--- src/rtl/triangulo_if.sv ---
// Sample bus for the triangulo point-in-triangle tester: one query per cycle in,
// one inside/edge-sign verdict per cycle out, no backpressure.
interface triangulo_if;
  logic        in_valid;
  logic [11:0] pt1X;
  logic [11:0] pt1Y;
  logic [11:0] pt2X;
  logic [11:0] pt2Y;
  logic [11:0] pt3X;
  logic [11:0] pt3Y;
  logic [11:0] ptX;
  logic [11:0] ptY;
  logic        out_valid;
  logic        dentro;
  logic [2:0]  sinal;
  logic        degen;

  modport master (
    output in_valid, pt1X, pt1Y, pt2X, pt2Y, pt3X, pt3Y, ptX, ptY,
    input  out_valid, dentro, sinal, degen
  );

  modport slave (
    input  in_valid, pt1X, pt1Y, pt2X, pt2Y, pt3X, pt3Y, ptX, ptY,
    output out_valid, dentro, sinal, degen
  );
endinterface

--- src/rtl/triangulo.sv ---
// Three-stage pipelined point-in-triangle test using edge functions.
// Define TRIANGULO_DEGEN_EN to add zero-area detection (degen flag, dentro forced low).
module triangulo (
  input  logic       clk,
  input  logic       rst_n,
  triangulo_if.slave bus
);

  typedef logic signed [12:0] diff_t;
  typedef logic signed [26:0] edge_t;

  function automatic diff_t sub13(input logic [11:0] a, input logic [11:0] b);
    return $signed({1'b0, a}) - $signed({1'b0, b});
  endfunction

  // E = px*ay - ax*py on pre-formed differences; 26-bit products cannot overflow
  function automatic edge_t edge_fn(input diff_t px, input diff_t ay,
                                    input diff_t ax, input diff_t py);
    logic signed [25:0] m0;
    logic signed [25:0] m1;
    m0 = px * ay;
    m1 = ax * py;
    return 27'(m0) - 27'(m1);
  endfunction

  logic  v1_r;
  diff_t d12x_r, d12y_r, d23x_r, d23y_r, d31x_r, d31y_r;
  diff_t p2x_r, p2y_r, p3x_r, p3y_r, p1x_r, p1y_r;

  logic  v2_r;
  edge_t e12_r, e23_r, e31_r;

  logic       out_valid_r;
  logic       dentro_r;
  logic [2:0] sinal_r;

  logic [2:0] ge_s;
  logic [2:0] le_s;
  logic       dentro_s;

`ifdef TRIANGULO_DEGEN_EN
  logic area_zero_r;
  logic degen_r;
`endif

  // Stage 1: edge vectors (a-b) and query offsets (p-b), b being each edge's end vertex
  always_ff @(posedge clk or negedge rst_n) begin
    if (!rst_n) begin
      v1_r   <= 1'b0;
      d12x_r <= 13'sd0;
      d12y_r <= 13'sd0;
      d23x_r <= 13'sd0;
      d23y_r <= 13'sd0;
      d31x_r <= 13'sd0;
      d31y_r <= 13'sd0;
      p2x_r  <= 13'sd0;
      p2y_r  <= 13'sd0;
      p3x_r  <= 13'sd0;
      p3y_r  <= 13'sd0;
      p1x_r  <= 13'sd0;
      p1y_r  <= 13'sd0;
    end else begin
      v1_r <= bus.in_valid;
      if (bus.in_valid) begin
        d12x_r <= sub13(bus.pt1X, bus.pt2X);
        d12y_r <= sub13(bus.pt1Y, bus.pt2Y);
        d23x_r <= sub13(bus.pt2X, bus.pt3X);
        d23y_r <= sub13(bus.pt2Y, bus.pt3Y);
        d31x_r <= sub13(bus.pt3X, bus.pt1X);
        d31y_r <= sub13(bus.pt3Y, bus.pt1Y);
        p2x_r  <= sub13(bus.ptX, bus.pt2X);
        p2y_r  <= sub13(bus.ptY, bus.pt2Y);
        p3x_r  <= sub13(bus.ptX, bus.pt3X);
        p3y_r  <= sub13(bus.ptY, bus.pt3Y);
        p1x_r  <= sub13(bus.ptX, bus.pt1X);
        p1y_r  <= sub13(bus.ptY, bus.pt1Y);
      end
    end
  end

  // Stage 2: the three edge functions (and the area term when enabled)
  always_ff @(posedge clk or negedge rst_n) begin
    if (!rst_n) begin
      v2_r  <= 1'b0;
      e12_r <= 27'sd0;
      e23_r <= 27'sd0;
      e31_r <= 27'sd0;
`ifdef TRIANGULO_DEGEN_EN
      area_zero_r <= 1'b0;
`endif
    end else begin
      v2_r <= v1_r;
      if (v1_r) begin
        e12_r <= edge_fn(p2x_r, d12y_r, d12x_r, p2y_r);
        e23_r <= edge_fn(p3x_r, d23y_r, d23x_r, p3y_r);
        e31_r <= edge_fn(p1x_r, d31y_r, d31x_r, p1y_r);
`ifdef TRIANGULO_DEGEN_EN
        // E(pt1,pt2,pt3) rewritten in terms of the stored (1-2) and (2-3) vectors
        area_zero_r <= (edge_fn(d12x_r, d23y_r, d23x_r, d12y_r) == 27'sd0);
`endif
      end
    end
  end

  // Sign classification; accepting both all->=0 and all-<=0 makes winding irrelevant
  always_comb begin
    ge_s     = {~e31_r[26], ~e23_r[26], ~e12_r[26]};
    le_s     = {e31_r[26] | (e31_r == 27'sd0),
                e23_r[26] | (e23_r == 27'sd0),
                e12_r[26] | (e12_r == 27'sd0)};
    dentro_s = (&ge_s) | (&le_s);
`ifdef TRIANGULO_DEGEN_EN
    if (area_zero_r) begin
      dentro_s = 1'b0;
    end else begin
      dentro_s = (&ge_s) | (&le_s);
    end
`endif
  end

  // Stage 3: output flags, held between valid samples
  always_ff @(posedge clk or negedge rst_n) begin
    if (!rst_n) begin
      out_valid_r <= 1'b0;
      dentro_r    <= 1'b0;
      sinal_r     <= 3'b000;
`ifdef TRIANGULO_DEGEN_EN
      degen_r     <= 1'b0;
`endif
    end else begin
      out_valid_r <= v2_r;
      if (v2_r) begin
        dentro_r <= dentro_s;
        sinal_r  <= ge_s;
`ifdef TRIANGULO_DEGEN_EN
        degen_r  <= area_zero_r;
`endif
      end
    end
  end

  assign bus.out_valid = out_valid_r;
  assign bus.dentro    = dentro_r;
  assign bus.sinal     = sinal_r;
`ifdef TRIANGULO_DEGEN_EN
  assign bus.degen     = degen_r;
`else
  assign bus.degen     = 1'b0;
`endif

endmodule

--- src/flat_wrapper.sv ---
// flat-port wrapper written by rule: the top's interface ports become plain ports
module triangulo_flat 
  (clk, rst_n, bus_in_valid, bus_pt1X, bus_pt1Y, bus_pt2X, bus_pt2Y, bus_pt3X, bus_pt3Y, bus_ptX, bus_ptY, bus_out_valid, bus_dentro, bus_sinal, bus_degen);
  triangulo_if bus_i ();
  input  logic clk;
  input  logic rst_n;
  input wire logic [$bits(bus_i.in_valid)-1:0] bus_in_valid;
  input wire logic [$bits(bus_i.pt1X)-1:0] bus_pt1X;
  input wire logic [$bits(bus_i.pt1Y)-1:0] bus_pt1Y;
  input wire logic [$bits(bus_i.pt2X)-1:0] bus_pt2X;
  input wire logic [$bits(bus_i.pt2Y)-1:0] bus_pt2Y;
  input wire logic [$bits(bus_i.pt3X)-1:0] bus_pt3X;
  input wire logic [$bits(bus_i.pt3Y)-1:0] bus_pt3Y;
  input wire logic [$bits(bus_i.ptX)-1:0] bus_ptX;
  input wire logic [$bits(bus_i.ptY)-1:0] bus_ptY;
  output wire logic [$bits(bus_i.out_valid)-1:0] bus_out_valid;
  output wire logic [$bits(bus_i.dentro)-1:0] bus_dentro;
  output wire logic [$bits(bus_i.sinal)-1:0] bus_sinal;
  output wire logic [$bits(bus_i.degen)-1:0] bus_degen;
  assign bus_i.in_valid = bus_in_valid;
  assign bus_i.pt1X = bus_pt1X;
  assign bus_i.pt1Y = bus_pt1Y;
  assign bus_i.pt2X = bus_pt2X;
  assign bus_i.pt2Y = bus_pt2Y;
  assign bus_i.pt3X = bus_pt3X;
  assign bus_i.pt3Y = bus_pt3Y;
  assign bus_i.ptX = bus_ptX;
  assign bus_i.ptY = bus_ptY;
  assign bus_out_valid = bus_i.out_valid;
  assign bus_dentro = bus_i.dentro;
  assign bus_sinal = bus_i.sinal;
  assign bus_degen = bus_i.degen;
  triangulo u_core (.clk(clk), .rst_n(rst_n), .bus(bus_i));
endmodule
--- config.mk ---
export PLATFORM = asap7
export DESIGN_NAME = triangulo_flat
export DESIGN_NICKNAME = d
export VERILOG_FILES = /design/src/rtl/triangulo_if.sv /design/src/rtl/triangulo.sv /design/src/flat_wrapper.sv
export SDC_FILE = /design/constraint.sdc
export NUM_CORES = 2
export LEC_CHECK = 0
export ABC_AREA = 1
export BUFFER_PORTS_ARGS = -buffer_cell BUFx2_ASAP7_75t_R
export CELL_PAD_IN_SITES_DETAIL_PLACEMENT = 2
export CELL_PAD_IN_SITES_GLOBAL_PLACEMENT = 2
export CORE_MARGIN = 1
export CORE_UTILIZATION = 42
export CORNER = TC
export CTS_BUF_LIST = BUFx2_ASAP7_75t_R
export DETAILED_ROUTE_END_ITERATION = 12
export PLACE_DENSITY = 0.85
export SYNTH_ARGS = -nofsm -noshare
export SYNTH_HDL_FRONTEND = slang
export SYNTH_SLANG_ARGS = --single-unit
--- constraint.sdc ---
# times in ps, capacitances in fF
create_clock -name clk -period 1310 [get_ports clk]
set_input_delay 0 -clock clk [delete_from_list [all_inputs] [get_ports clk]]
set_output_delay 0 -clock clk [all_outputs]
set_load 3 [all_outputs]
==> flow_summary.toml <==
[die]
num_rows = 159
die_h_microns = 45.0
dieArea_sq_um = 2030
num_io_pins = 105
die_w_microns = 45.0
core_sq_um = 1850
initial_core_util_pct = 42.1

[clock_network]
cts_root_buf = "BUFx2"
h-tree-depth = 2
cts_tree = "built"
clk_pin_slew_worst_paths_ps = 29
numCtsBuffers = 53
clockBufferDepth = 3
clk_latency_ps = 144
clock_sinks = 244

[yosys]
synthArstFlopShare_pct = 100
ys_ff_latch = 244
ys.flop_type = "DFFASRHQNx1"
netlist.area_leader.share_pct = 29.1
yosysWarnings = 1
synth-seq-area-share_pct = 11.9
synth_cell_types = 43
syn-cell-area_sq_um = 778
synth.largest_area_cell = "FAx1"
syn_inst = 6991
avgSynthCellArea_sq_um = 0.111
synth_area_leaders = "FAx1 (29%), NOR2x1 (12%), DFFASRHQNx1 (12%)"

[min_path]
hold_path_class = "input port to flop"
hp-start = "bus_pt2Y[8]"

[drt]
wl_m2_microns = 8410
wl_m3_microns = 15300
finalWirelength_microns = 27700
ant_nets = 0
first_pass_iters = 6
vias = 61700
wl_m4_microns = 2920
vias_per_cell = 7.32
top_layer_used = "M7"
drc = 0
wire_per_inst_microns = 3.29
drt-initial-drc-count = 1421

[placement]
gp_congestion = 0.633
io_buffers = 103
dp_hpwl_microns = 18800

[sta]
setup_viol = 0
rsz0062_at_grt = "false"
worst_pin_slew_ps = 269
max_freq_mhz = 868
maxSlewViolCount = 0
fin_crit_sh_pct = 87.9
hold_violations = 0
relSlewSlack_pct = 15.9
final.min_clock_period_ps = 1152
whs_ps = 15.3
skew_ps = 20.8
fin_setup_tns_ps = 0

[finish]
fin_nets = 9208
antenna_cells = 0
syn2layout_area_growth_pct = 10.4
final_common_cell = "INVx1"
layout_common_cells = "INVx1 (2077), FAx1 (1110), NOR2x1 (1072)"
drive_above_1_share_pct = 25.1

[setup_path]
cp-start-kind = "flop"
cp.required_ps = 1426
crit_arrival_ps = 1268
crit_type = "flop to flop"
critPathCaptureType = "flop"
critPathMaxFanout = 13
crit_start = "u_core.p2y_r[0]"
reg2reg_from = "u_core.p2y_r[0]"

[grt]
grt_pass1_vias = 62400
grt_usage_pct = 16.5
grt_pass1_wl_microns = 40300
overflow = 0
grt_max_degree = 74

[run]
max-cap-violations = 0

[outcome]
status = "completed"
## layout make-up
cell class / count / area (sq um)
Tap cell: 398 / 11.6
Clock buffer: 70 / 5.10
Clock inverter: 17 / 1.02
Timing Repair Buffer: 974 / 72.1
Inverter: 2089 / 91.7
Fill cell: 12700 / 987
Multi-Input combinational cell: 4392 / 574
Tie cell: 245 / 10.7
Sequential cell: 244 / 92.5
## flip-flops by register name (all words and copies together), names as in the netlist
name	flops
u_core.p3x_r	13
u_core.bus.out_valid	1
u_core.p1y_r	13
u_core.bus.sinal	3
u_core.d31x_r	13
u_core.v2_r	1
u_core.bus.dentro	1
u_core.p3y_r	13
u_core.p2x_r	13
u_core.e23_r	27
u_core.d12y_r	13
u_core.d23y_r	13
u_core.d23x_r	13
u_core.e31_r	27
u_core.d31y_r	13
u_core.p1x_r	13
u_core.p2y_r	13
u_core.e12_r	27
u_core.d12x_r	13
u_core.v1_r	1
## timing repair
item | CTS | global route
hold endpoints to repair | 352 | 20
setup buffers | 0 | 0
hold buffers | 830 | 10
## through the flow
| stage | utilization [%] | worst slack (ps) | std cells | instance area (sq um) |
|---|---|---|---|---|
| 6_report | 46.5 | 158 | 8429 | 859 |
| 5_1_grt | 46.5 | 129 | 8429 | 859 |
| 4_1_cts | 46.5 | 226 | 8419 | 858 |
| 3_5_place_dp | 42.9 | 230 | 7502 | 791 |
| 3_3_place_gp | 42.9 | 242 | 7502 | 791 |
| 2_1_floorplan | - | 338 | 7234 | 788 |
## cell usage after synthesis (all sizes together), types with 62 or more instances
library cell  number
OA21              90
OR3               62
DFFASRHQN        244
AO21             383
XNOR2            162
BUF              264
AND2             180
NAND2            491
XOR2             473
FA              1110
NOR2            1073
INV             2089
## logic make-up (layout without fill, tap and decap cells)
logic type,count (synthesis),count (layout),synth area share [%]
xor gates and xnor gates,635,635,13.1
DFF,244,244,11.9
buffers and inverters,2353,3150,14.3
other,2,245,0.0112
adders and majority gates,1121,1121,29.3
AOI/OAI and AO/OA,727,727,9.66
and+or+nand+nor,1909,1909,21.7
## metal layers
metal	vias to the layer above	global-route usage, %
M7	-	0.0328
M6	4	0.00607
M5	6	4.25
M4	584	3.99
M3	4433	38.1
M2	37300	33.2
M1	19300	-
## worst max-delay path, stage by stage, from the launching register on
cell and delay, ps:
DFFASRHQNx1 128, NOR2x1 45, INVx1 107, FAx1 86
INVx1 25, FAx1 59, INVx1 33, FAx1 48
INVx1 20, FAx1 44, INVx1 19, FAx1 45
INVx1 20, FAx1 44, INVx1 24, FAx1 93
XNOR2x2 50, NOR2x1 13, AO21x1 27, AO21x1 35
AOI21x1 26, INVx1 18, AOI21x1 19, INVx1 11
AO21x1 23, XOR2x2 32, AO21x1 17
## final timing paths
path                                     end  slack [ps]  cells past startpoint
setup / recovery            u_core.e12_r[24]         158                     26
hold / removal              u_core.d12y_r[8]          15                      9
max in group asynchronous   u_core.e23_r[25]        1072                     11
setup reg to reg            u_core.e12_r[24]         158                     26
min in group asynchronous  u_core.d31x_r[10]          22                     10
hold reg to reg            u_core.bus.dentro          56                      1
Power is not shown: default switching activity piles up to over one toggle a cycle in this logic, so the estimate is an artifact.
